[config.mk]
export PLATFORM = asap7
export DESIGN_NAME = sn74xx158_rx
export DESIGN_NICKNAME = d
export VERILOG_FILES = /design/src/rtl/sn74_pkg.sv /design/src/rtl/sn74xx158_rx_fifo.sv /design/src/rtl/sn74xx158_rx.sv
export SDC_FILE = /design/constraint.sdc
export NUM_CORES = 1
export LEC_CHECK = 0
export ABC_AREA = 1
export BUFFER_PORTS_ARGS = -buffer_cell BUFx4_ASAP7_75t_R
export CAP_MARGIN = 20
export CORE_ASPECT_RATIO = 1.25
export CORE_MARGIN = 1.5
export CORE_UTILIZATION = 40
export CORNER = TC
export CTS_CLUSTER_DIAMETER = 8
export DETAILED_ROUTE_END_ITERATION = 6
export GPL_TIMING_DRIVEN = 0
export SLEW_MARGIN = 15
export SYNTH_ARGS = -nofsm -noshare
export SYNTH_HDL_FRONTEND = slang
export SYNTH_HIERARCHICAL = 1
export SYNTH_MINIMUM_KEEP_SIZE = 0
export SYNTH_SLANG_ARGS = --single-unit
[constraint.sdc]
# times in ps, capacitances in fF
create_clock -name clk -period 330 [get_ports clk]
set_input_delay 49.5 -clock clk [delete_from_list [all_inputs] [get_ports clk]]
set_output_delay 49.5 -clock clk [all_outputs]
set_load 5 [all_outputs]
[src/rtl/sn74_pkg.sv]
// Shared definitions for the '158-style nibble bus receiver.
package sn74_pkg;

   localparam int unsigned DEF_DEPTH = 4;
   localparam int unsigned WORD_W    = 8;

   typedef enum logic {
      IDLE,
      HAVE_A
   } state_t;

endpackage

[src/rtl/sn74xx158_rx_fifo.sv]
// Output word FIFO for sn74xx158_rx; DEPTH must be a power of two, minimum 2.
module sn74xx158_rx_fifo
   import sn74_pkg::*;
#(
   parameter int unsigned DEPTH = DEF_DEPTH
) (
   input  logic              clk,
   input  logic              rst_n,
   input  logic              push,
   input  logic [WORD_W-1:0] din,
   input  logic              pop,
   output logic [WORD_W-1:0] dout,
   output logic              full,
   output logic              empty
);

   localparam int unsigned AW = $clog2(DEPTH);
   localparam logic [AW:0] FULL_CNT = (AW + 1)'(DEPTH);

   logic [WORD_W-1:0] mem [DEPTH];
   logic [AW-1:0]     wr_ptr, rd_ptr;
   logic [AW:0]       count;
   logic              do_push, do_pop;

   assign empty   = (count == '0);
   assign full    = (count == FULL_CNT);
   assign do_pop  = pop & ~empty;
   // a pop on the same edge frees the slot, so a push while full is still taken
   assign do_push = push & (~full | do_pop);
   assign dout    = empty ? '0 : mem[rd_ptr];

   always_ff @(posedge clk or negedge rst_n) begin
      if (!rst_n) begin
         wr_ptr <= '0;
         rd_ptr <= '0;
         count  <= '0;
      end else begin
         if (do_push) wr_ptr <= wr_ptr + AW'(1);
         if (do_pop)  rd_ptr <= rd_ptr + AW'(1);
         case ({do_push, do_pop})
            2'b10:   count <= count + (AW + 1)'(1);
            2'b01:   count <= count - (AW + 1)'(1);
            default: count <= count;
         endcase
      end
   end

   always_ff @(posedge clk) begin
      if (do_push) mem[wr_ptr] <= din;
   end

endmodule

[src/rtl/sn74xx158_rx.sv]
// Receiver for a '158-style inverted, multiplexed nibble bus; rebuilds {B,A} words.
// Optional error counter enabled by defining SN74XX158_RX_ERRCNT_EN.
module sn74xx158_rx
   import sn74_pkg::*;
#(
   parameter int unsigned DEPTH = DEF_DEPTH
) (
   input  logic              clk,
   input  logic              rst_n,
   input  logic [3:0]        y_n,
   input  logic              sel,
   input  logic              g_n,
   output logic [WORD_W-1:0] dout,
   output logic              dout_valid,
   input  logic              dout_ready,
   output logic              err,
   output logic              ovf,
   output logic [7:0]        err_cnt
);

   state_t            state, state_nx;
   logic [3:0]        a_q, a_nx, nib;
   logic              push, perr, oflow, pop, full, empty;
   logic [WORD_W-1:0] word;

   assign nib  = ~y_n;
   assign word = {nib, a_q};

   always_comb begin
      state_nx = state;
      a_nx     = a_q;
      push     = 1'b0;
      perr     = 1'b0;
      case (state)
         IDLE: begin
            if (!g_n) begin
               if (!sel) begin
                  a_nx     = nib;
                  state_nx = HAVE_A;
               end else begin
                  perr = 1'b1;
               end
            end
         end
         HAVE_A: begin
            if (g_n) begin
               perr     = 1'b1;
               state_nx = IDLE;
            end else if (sel) begin
               push     = 1'b1;
               state_nx = IDLE;
            end else begin
               a_nx = nib;
               perr = 1'b1;
            end
         end
         default: state_nx = IDLE;
      endcase
   end

   assign dout_valid = ~empty;
   assign pop        = dout_valid & dout_ready;
   assign oflow      = push & full & ~pop;

   sn74xx158_rx_fifo #(.DEPTH(DEPTH)) u_fifo (
      .clk   (clk),
      .rst_n (rst_n),
      .push  (push),
      .din   (word),
      .pop   (pop),
      .dout  (dout),
      .full  (full),
      .empty (empty)
   );

   always_ff @(posedge clk or negedge rst_n) begin
      if (!rst_n) begin
         state <= IDLE;
         a_q   <= '0;
         err   <= 1'b0;
         ovf   <= 1'b0;
      end else begin
         state <= state_nx;
         a_q   <= a_nx;
         err   <= perr | oflow;
         ovf   <= ovf | oflow;
      end
   end

`ifdef SN74XX158_RX_ERRCNT_EN
   always_ff @(posedge clk or negedge rst_n) begin
      if (!rst_n) begin
         err_cnt <= '0;
      end else if ((perr | oflow) && (err_cnt != '1)) begin
         err_cnt <= err_cnt + 8'd1;
      end
   end
`else
   assign err_cnt = '0;
`endif

endmodule

==> reports/metrics.cfg, run 1 <==
[status]
outcome = finished clean

[clocking]
cts_root_buffer = BUFx2_ASAP7_75t_R
clk-insertion-delay-late_ps = 55
reg_clk_slew_reported_paths_ps = 41
cts_buffers = 5
cts_tree = done
clock-sinks = 46
cts.htree.levels = 2
cts_buffer_depth = 2

[critical_path]
arrival_ps = 378
critical_path.startpoint_type = flip-flop
r2r_slack_ps = 8
critical_path.slowest_cell = DFFASRHQNx1_ASAP7_75t_R
worst-setup-path-type = reg -> reg
crit_path_frequent_cell = NOR2x1_ASAP7_75t_R
worst-path-buf-inv = 2
critical_path.endpoint_type = flip-flop
rr_endpoint = u_fifo/mem[2][7]$_DFFE_PP_
worst-path-max-fanout = 10
regToRegStartpoint = u_fifo/count[0]$_DFFE_PN0P_
timing.critical_path.cells = NAND2x2 -> NOR2x2 -> NOR2x1 -> INVx1 -> AOI21x1 -> AND2x4 -> BUFx6f -> NOR2x1 -> AO21x2
max_stage_delay_ps = 84
r2r_cells = 9
cp_top_family = simple AND/OR/NAND/NOR gates
critPathRequiredTime_ps = 386

[layout]
n_antenna_cell = 0
layout.cells.most_common = AO21x1_ASAP7_75t_R
final_cell_area_excluding_filler_cells_sq_um = 39.2
layout.filler_cells = 442
finalCoreUtilization_pct = 50.1
layout_common_cells = 63 x AO21x1_ASAP7_75t_R, 38 x NOR2x1_ASAP7_75t_R, 32 x DFFHQNx1_ASAP7_75t_R, 21 x INVx1_ASAP7_75t_R, 19 x BUFx4_ASAP7_75t_R
post_route_cells_drive_above_1_share_pct = 24.5
area_growth_pct = 20.3
nNetsFinal = 306

[floorplan]
num_io_pins = 28
die-height_microns = 13.1
die-area_sq_um = 145
start_util_pct = 41.6
rows = 36
design.core.area_sq_um = 78.2
die_width_microns = 11.1

[detailed_routing]
route.antenna.remaining_nets = 0
drcViolationCount = 0
detailedRoute.firstIterationViolations = 52
vias_per_cell = 5.75
vias = 2126
wirelength_microns = 617
wire_per_inst_microns = 1.67
firstDrtPassIters = 2

[placed_design]
detailedPlace.worstSlack_ps = -32.1
dpl_cell_area_sq_um = 37.5
numPortBuffers = 19
globalplace.congestion = 0.500
post-dp-hpwl_microns = 440

[sta]
timing_max_transition_violations_final = 0
tightestPinTransition_ps = 86.5
max-slew-margin-rel_pct = 73.0
final-setup-viol-count = 0
fmax_mhz = 3110
final_critical_path_setup_slack_ps = 8.38
layout_min_cycle_time_ps = 322
number_of_endpoints_with_negative_hold_slack_in_the_final_report = 0
worst_clock_skew_ps = 5.18
period_share_pct = 97.5
grt_setup_unrepaired = no
fin_hold_ws_ps = 4.13

[pwr]
power.sequential.fraction_pct = 37.2
p_per_area_mw_per_mm2 = 23900
vdd.ir_drop.worst_v = 0.00383
power.net_switching_mw = 0.357
power.share.switching_pct = 38.3
clock_power_share_pct = 8.4
comb_power_share_pct = 54.4
internal_power_mw = 0.577
power_leakage_nw = 29.5

[synth]
yosys_warnings = 33
synthFlopType = DFFHQNx1_ASAP7_75t_R
synthesis.instances = 243
synth_sequential_area_ratio_pct = 45.0
post_synth_num_cell_types = 26
syn_area_sq_um = 32.5
ffs_w_async_s_r_synth_pct = 30.4
synth_register_bits = 46
syn-mean-instance-area_sq_um = 0.134

[global_routing]
globalRouteOverflowTotal = 0
grt_pass1_vias = 2028
grt_max_degree = 15
global_route_wire_length_before_repair_microns = 991
grt_usage_pct = 5.48

[run]
max_cap_violations = 0

[worst_hold_path]
min_path_type = in -> async

through the flow:
stage | instances | power [mW] | setup TNS [ps]
2_1_floorplan | 262 | 0.736 | 0
3_3_place_gp | 353 | 0.829 | -957
3_5_place_dp | 353 | 0.831 | -1030
4_1_cts | 366 | 0.929 | 0
5_1_grt | 370 | 0.972 | 0
6_report | 370 | 0.934 | 0
cell usage after synthesis, types with 2 or more instances:
cell type                 n  share of area, %
AND2x2_ASAP7_75t_R        4               1.1
AND2x4_ASAP7_75t_R        4               1.8
AO21x1_ASAP7_75t_R       63                17
AOI21x1_ASAP7_75t_R      13               4.7
BUFx2_ASAP7_75t_R        12               2.7
BUFx6f_ASAP7_75t_R        3               1.3
DFFASRHQNx1_ASAP7_75t_R  14                16
DFFHQNx1_ASAP7_75t_R     32                29
INVx1_ASAP7_75t_R        23               3.1
NAND2x1_ASAP7_75t_R       8               2.2
NOR2x1_ASAP7_75t_R       39                10
NOR2x2_ASAP7_75t_R        2              0.90
NOR3x1_ASAP7_75t_R        2              0.99
OAI21x1_ASAP7_75t_R       7               2.5
TIEHIx1_ASAP7_75t_R       2              0.27
XOR2x2_ASAP7_75t_R        5               2.5
flip-flops by register name (all words and copies together) (netlist names):
| register | cells |
|---|---|
| u_fifo/wr_ptr | 2 |
| a_q | 4 |
| ovf | 1 |
| u_fifo/count | 3 |
| state | 1 |
| u_fifo/mem | 32 |
| err | 1 |
| u_fifo/rd_ptr | 2 |
cell families (layout without fill, tap and decap cells):
kind of cell / Yosys count / count (layout) / synth area share [%]
other: 3 / 22 / 0.403
AND/OR/NAND/NOR: 66 / 66 / 19.8
XOR/XNOR: 5 / 5 / 2.46
AO/OA/AOI/OAI: 84 / 84 / 24.4
buffers and inverters: 39 / 75 / 7.93
flip-flops: 46 / 46 / 45.0
power groups by stage:
stage                     logic (mW)  registers [mW]  clock network, mW
after floorplan                0.384           0.352                  0
after global placement         0.470           0.359                  0
after detailed placement       0.472           0.359                  0
after CTS                      0.499           0.350             0.0798
after global routing           0.534           0.354             0.0842
final                          0.508           0.348             0.0781
metal layers:
layer / track usage, % / wire [microns] / vias up
M2: 11.4 / 249 / 1166
M7: 0 / 0 / -
M4: 1.68 / 33 / 22
M3: 11.7 / 314 / 72
M6: 0 / 0 / 0
M1: - / - / 866
M5: 1.82 / 20 / 0
layout make-up:
type	count	area, sq um	area share, %
tie	22	0.962	2.46
timing repair buffer	29	2.86	7.30
multi-input combinational	155	15.3	38.9
inverter	23	1.06	2.72
sequential	46	14.6	37.4
clock buffer	8	0.627	1.60
tap	72	2.10	5.36
buffer	15	1.66	4.24
worst max-delay path by stage:
stage	startpoint	to	cells after the start
final	u_fifo/count[0]$_DFFE_PN0P_	u_fifo/mem[2][7]$_DFFE_PP_	9
after global routing	u_fifo/rd_ptr[1]$_DFFE_PN0P_	dout[6]	6
after CTS	u_fifo/count[0]$_DFFE_PN0P_	u_fifo/mem[2][7]$_DFFE_PP_	9
after detailed placement	u_fifo/count[2]$_DFFE_PN0P_	u_fifo/mem[2][7]$_DFFE_PP_	9
after global placement	u_fifo/count[2]$_DFFE_PN0P_	u_fifo/mem[1][7]$_DFFE_PP_	9
after floorplan	u_fifo/count[2]$_DFFE_PN0P_	u_fifo/mem[2][7]$_DFFE_PP_	9
worst reg2reg max path: stages, from the launching register on:
cell	delay, ps
DFFASRHQNx1_ASAP7_75t_R	84
NAND2x2_ASAP7_75t_R	27
NOR2x2_ASAP7_75t_R	19
NOR2x1_ASAP7_75t_R	20
INVx1_ASAP7_75t_R	17
AOI21x1_ASAP7_75t_R	45
AND2x4_ASAP7_75t_R	45
BUFx6f_ASAP7_75t_R	27
NOR2x1_ASAP7_75t_R	13
AO21x2_ASAP7_75t_R	26
timing repair:
| action | in CTS | in global routing |
|---|---|---|
| setup buffers | 4 | 5 |
| hold buffers | 1 | 0 |
| setup endpoints to repair | 44 | 40 |
| hold endpoints to repair | 14 | 0 |
| pin swaps | 1 | 2 |
| resized for setup | 9 | 3 |
Note: power is estimated with default switching activity, not from simulation.
==> run 2: changes to the inputs <==
--- a/config.mk
+++ b/config.mk
@@ -15,6 +15,8 @@
 export CTS_CLUSTER_DIAMETER = 8
 export DETAILED_ROUTE_END_ITERATION = 6
 export GPL_TIMING_DRIVEN = 0
+export PLACE_DENSITY = 0.68
+export RECOVER_POWER = 50
 export SLEW_MARGIN = 15
 export SYNTH_ARGS = -nofsm -noshare
 export SYNTH_HDL_FRONTEND = slang
==> run 2 against run 1 <==
Sequential cell count unchanged. Setup slack improved by 3.7 ps. Clock skew up 0.42 ps. Non-clock buffer count fell by 2.
==> reports/metrics.cfg, run 2 (synthesized netlist as in run 1, its figures left out) <==
[status]
outcome = finished clean

[detailed_routing]
m3WireLength_microns = 321
wire_per_inst_microns = 1.62
detailedRoute.firstIterationViolations = 12
drcViolationCount = 0
vias = 2135
wl_m2_microns = 221
wirelength_microns = 597
firstDrtPassIters = 2
wl_m4_microns = 36
vias_per_cell = 5.80
route.antenna.remaining_nets = 0

[sta]
fmax_mhz = 3150
number_of_endpoints_with_negative_hold_slack_in_the_final_report = 0
worst_clock_skew_ps = 5.61
fin_hold_ws_ps = 7.05
timing_max_transition_violations_final = 0
layout_min_cycle_time_ps = 318
final-setup-viol-count = 0
period_share_pct = 96.3
grt_setup_unrepaired = no
final_critical_path_setup_slack_ps = 12.1
max-slew-margin-rel_pct = 72.7
tightestPinTransition_ps = 87.4

[clocking]
clock-sinks = 46
cts_tree = done
cts.htree.levels = 2
reg_clk_slew_reported_paths_ps = 41
cts_root_buffer = BUFx2_ASAP7_75t_R
cts_buffer_depth = 2
cts_buffers = 5
clk-insertion-delay-late_ps = 55

[floorplan]
die-area_sq_um = 145
die_width_microns = 11.1
design.core.area_sq_um = 78.2
num_io_pins = 28
rows = 36
start_util_pct = 41.6
die-height_microns = 13.1

[layout]
top_regs = u_fifo/mem x32, a_q x4, u_fifo/count x3
post_route_cells_drive_above_1_share_pct = 23.6
largest_register_ffs = 32
n_antenna_cell = 0
nNetsFinal = 304
layout.filler_cells = 444
final_cell_area_excluding_filler_cells_sq_um = 39.1
layout.cells.most_common = AO21x1_ASAP7_75t_R
regMostFlops = u_fifo/mem
sequential_cell_area_sq_um = 14.6
area_occupied_by_multi_input_gates_sq_um = 15.1
layout_common_cells = 63 x AO21x1_ASAP7_75t_R, 39 x NOR2x1_ASAP7_75t_R, 32 x DFFHQNx1_ASAP7_75t_R, 21 x INVx1_ASAP7_75t_R, 18 x BUFx4_ASAP7_75t_R
area_growth_pct = 20.2

[placed_design]
globalplace.congestion = 0.525
dpl_cell_area_sq_um = 37.5
post-dp-hpwl_microns = 431
numPortBuffers = 19
detailedPlace.worstSlack_ps = -28.2

[critical_path]
r2r_cells = 10
arrival_ps = 268
worst-setup-path-type = reg -> out
critPathRequiredTime_ps = 281
r2r_slack_ps = 14
critical_path.endpoint_type = output port
critical_path.startpoint_type = flip-flop
worst-path-max-fanout = 10

[run]
max_cap_violations = 0

[global_routing]
global_route_wire_length_before_repair_microns = 953
grt_max_degree = 17
globalRouteOverflowTotal = 0
grt_usage_pct = 5.15
grt_pass1_vias = 2011

[pwr]
vdd.ir_drop.worst_v = 0.00389
total_power_mw = 0.939
power_leakage_nw = 29.8
p_per_area_mw_per_mm2 = 24000

[worst_hold_path]
min_path_type = in -> async

run 2: cell count changes in the layout (fill, tap and decap cells not counted):
cell	change
BUFx4f_ASAP7_75t_R	-2
NOR2x1_ASAP7_75t_R	+1
BUFx2_ASAP7_75t_R	-1
BUFx3_ASAP7_75t_R	-2
BUFx4_ASAP7_75t_R	-1
BUFx6f_ASAP7_75t_R	+2
AND2x2_ASAP7_75t_R	+1
BUFx8_ASAP7_75t_R	+2
NOR2x2_ASAP7_75t_R	-1
AND2x4_ASAP7_75t_R	-1
run 2: layout make-up:
cell class / count / area share (%)
multi-input cells: 155 / 38.7
flip-flops and latches: 46 / 37.4
repair buffers: 27 / 6.94
well taps: 72 / 5.37
plain buffers: 15 / 4.25
inverters: 23 / 2.72
tie cells: 22 / 2.46
clock buffers: 8 / 2.13
run 2: repair_timing:
| action | 4_1_cts | 5_1_grt |
|---|---|---|
| pin swaps | 1 | 1 |
| setup buffers | 1 | 6 |
| hold endpoints to repair | 14 | 0 |
| gates resized for setup | 5 | 5 |
| endpoints found under the setup margin | 44 | 40 |
| hold buffers | 1 | 0 |
| gates cloned | 0 | 0 |
run 2: worst paths after layout:
path	startpoint	to
hold / removal	rst_n	a_q[2]$_DFFE_PN0P_
setup reg to reg	u_fifo/count[0]$_DFFE_PN0P_	u_fifo/mem[0][6]$_DFFE_PP_
min in group clk	sel	err$_DFF_PN0_
max in group asynchronous	rst_n	u_fifo/rd_ptr[1]$_DFFE_PN0P_
setup / recovery	u_fifo/count[0]$_DFFE_PN0P_	dout[2]
hold reg to reg	ovf$_DFF_PN0_	ovf$_DFF_PN0_
run 2: per-stage QoR:
stage | std cells | TNS (ps) | utilization [%]
after floorplan | 262 | 0 | -
after global placement | 353 | -783 | 47.9
after detailed placement | 353 | -886 | 47.9
after CTS | 362 | 0 | 49.3
after global routing | 368 | 0 | 50.0
final | 368 | 0 | 50.0
run 2: power by group:
group | leakage (nW) | internal (mW) | switching, mW
sequential | 9.77 | 0.292 | 0.0580
clock | 0.955 | 0.0412 | 0.0514
combinational | 19.1 | 0.251 | 0.246
total | 29.8 | 0.584 | 0.355
run 2: layer usage:
layer	share of wire [%]	global-route usage (%)
M5	2.8	1.53
M4	6.0	1.57
M2	37	10.2
M7	0	0
M3	54	11.6
M6	0	0
run 2: critical path, stage by stage (launching register included):
cell,delay (ps)
DFFASRHQNx1_ASAP7_75t_R,85
NAND2x2_ASAP7_75t_R,29
NOR2x2_ASAP7_75t_R,18
BUFx6f_ASAP7_75t_R,27
AOI21x1_ASAP7_75t_R,17
BUFx4_ASAP7_75t_R,31
==> run 3: changes to the inputs <==
--- a/config.mk
+++ b/config.mk
@@ -8,15 +8,17 @@
 export ABC_AREA = 1
 export BUFFER_PORTS_ARGS = -buffer_cell BUFx4_ASAP7_75t_R
 export CAP_MARGIN = 20
+export CELL_PAD_IN_SITES_DETAIL_PLACEMENT = 1
+export CELL_PAD_IN_SITES_GLOBAL_PLACEMENT = 1
 export CORE_ASPECT_RATIO = 1.25
 export CORE_MARGIN = 1.5
-export CORE_UTILIZATION = 40
+export CORE_UTILIZATION = 30
 export CORNER = TC
 export CTS_CLUSTER_DIAMETER = 8
 export DETAILED_ROUTE_END_ITERATION = 6
 export GPL_TIMING_DRIVEN = 0
-export PLACE_DENSITY = 0.68
-export RECOVER_POWER = 50
+export PLACE_DENSITY = 0.65
+export RECOVER_POWER = 100
 export SLEW_MARGIN = 15
 export SYNTH_ARGS = -nofsm -noshare
 export SYNTH_HDL_FRONTEND = slang
==> run 3 against run 2 <==
Clock power up 8%. First-iteration DRC count up 140%. Critical path depth up 2. Combinational power up 2%. Via count down 1.5%. Sequential share of layout area down 0.67 points. Cell count up 4.3%. Fmax down 0.78%. Sequential power about the same. Clock skew down 2.6 ps. Final area up 1.8%. Critical endpoint is now dout[6]. Highest routed layer unchanged.
==> reports/metrics.cfg, run 3 (synthesized netlist as in run 1, its figures left out) <==
[placed_design]
post-dp-hpwl_microns = 475
detailedPlace.worstSlack_ps = -30.1
numPortBuffers = 19
dpl_cell_area_sq_um = 37.8
globalplace.congestion = 0.529

[detailed_routing]
wirelength_microns = 653
wl_m2_microns = 272
vias_per_cell = 5.47
route.top_layer_used = M5
detailedRoute.firstIterationViolations = 29
wl_m4_microns = 27
vias = 2102
firstDrtPassIters = 2
route.antenna.remaining_nets = 0
drcViolationCount = 0
m3WireLength_microns = 329
wire_per_inst_microns = 1.70

[floorplan]
die-area_sq_um = 180
die_width_microns = 12.3
design.core.area_sq_um = 105
die-height_microns = 14.6
rows = 42
num_io_pins = 28
start_util_pct = 30.9

[sta]
fmax_mhz = 3120
final_critical_path_setup_slack_ps = 9.59
period_share_pct = 97.1
grt_setup_unrepaired = no
number_of_endpoints_with_negative_hold_slack_in_the_final_report = 0
worst_clock_skew_ps = 3.01
tightestPinTransition_ps = 90.1
max-slew-margin-rel_pct = 71.8
final-setup-viol-count = 0
layout_min_cycle_time_ps = 320
timing_max_transition_violations_final = 0

[run]
max_cap_violations = 0

[pwr]
vdd.ir_drop.worst_v = 0.00673
power_leakage_nw = 30.1
p_per_area_mw_per_mm2 = 24100

[global_routing]
grt_max_degree = 15
grt_pass1_vias = 2095
globalRouteOverflowTotal = 0
global_route_wire_length_before_repair_mm = 1.04
grt_usage_pct = 4.60

[worst_hold_path]
min_path_type = in -> async

[critical_path]
critical_path.endpoint_type = output port
timing.critical_path.cells = BUFx6f -> INVx3 -> BUFx6f -> AO21x1 -> AO21x1 -> AOI21x1 -> BUFx4
cp_top_family = buffers and inverters
critical_path.slowest_cell = DFFASRHQNx1_ASAP7_75t_R
worst-path-buf-inv = 4
max_stage_delay_ps = 62
arrival_ps = 271
worst-setup-path-type = reg -> out
worst-path-max-fanout = 10
critical_path.startpoint_type = flip-flop
critPathRequiredTime_ps = 281

[clocking]
cts.htree.levels = 2
cts_buffer_depth = 2
reg_clk_slew_reported_paths_ps = 27
clk-insertion-delay-late_ps = 57
cts_buffers = 5
clock-sinks = 46
cts_root_buffer = BUFx4_ASAP7_75t_R
cts_tree = done

[layout]
top_regs = u_fifo/mem x32, a_q x4, u_fifo/count x3
post_route_cells_drive_above_1_share_pct = 25.0
nNetsFinal = 308
layout_common_cells = 63 x AO21x1_ASAP7_75t_R, 39 x NOR2x1_ASAP7_75t_R, 32 x DFFHQNx1_ASAP7_75t_R, 22 x BUFx4_ASAP7_75t_R, 20 x INVx1_ASAP7_75t_R
area_occupied_by_multi_input_gates_sq_um = 15.2
finalCoreUtilization_pct = 37.8
final_cell_area_excluding_filler_cells_sq_um = 39.8
largest_register_ffs = 32
area_growth_pct = 22.4
layout.cells.most_common = AO21x1_ASAP7_75t_R
layout.filler_cells = 645
sequential_cell_area_sq_um = 14.6
n_antenna_cell = 0
regMostFlops = u_fifo/mem

[status]
outcome = finished clean

run 3: through the flow:
step	TNS (ps)	std cells	hold slack, ps	power (mW)
final	0	384	6.30	0.958
after global routing	0	384	6.06	0.997
after CTS	0	376	3.61	0.951
after detailed placement	-961	365	56.6	0.833
after global placement	-833	365	55.8	0.830
after floorplan	0	262	28.3	0.736
run 3: area by class of cell:
| class | instances | area share, % |
|---|---|---|
| multi-input combinational | 155 | 38.2 |
| sequential | 46 | 36.8 |
| clock inverter | 1 | 0.256 |
| timing repair buffer | 30 | 7.32 |
| buffer | 16 | 4.25 |
| tap | 84 | 6.15 |
| inverter | 23 | 2.71 |
| clock buffer | 7 | 1.98 |
| tie | 22 | 2.42 |
run 3: report_power, final:
part	internal, mW	total [mW]	switching [mW]
Combinational	0.258	0.506	0.248
Clock	0.0451	0.100	0.0552
Sequential	0.292	0.351	0.0591
Total	0.595	0.958	0.363
run 3: routing by layer:
layer	vias up	GRT usage, %
M7	-	0
M1	870	-
M4	20	1.29
M3	52	9.66
M6	0	0
M2	1160	9.60
M5	0	1.76
run 3: worst paths after layout:
kind	cells past startpoint	to	slack, ps	start
setup / recovery	7	dout[6]	10	u_fifo/rd_ptr[1]$_DFFE_PN0P_
hold / removal	2	u_fifo/rd_ptr[1]$_DFFE_PN0P_	6	rst_n
setup reg to reg	9	u_fifo/mem[0][6]$_DFFE_PP_	13	u_fifo/count[0]$_DFFE_PN0P_
hold reg to reg	1	ovf$_DFF_PN0_	56	ovf$_DFF_PN0_
max in group asynchronous	2	u_fifo/wr_ptr[1]$_DFFE_PN0P_	303	rst_n
min in group clk	3	err$_DFF_PN0_	21	sel
run 3: timing repair:
action,4_1_cts,5_1_grt
hold buffers,1,0
pin swaps,1,1
resized for setup,10,3
endpoints found under the setup margin,44,43
hold endpoints to repair,14,0
setup buffers,2,8
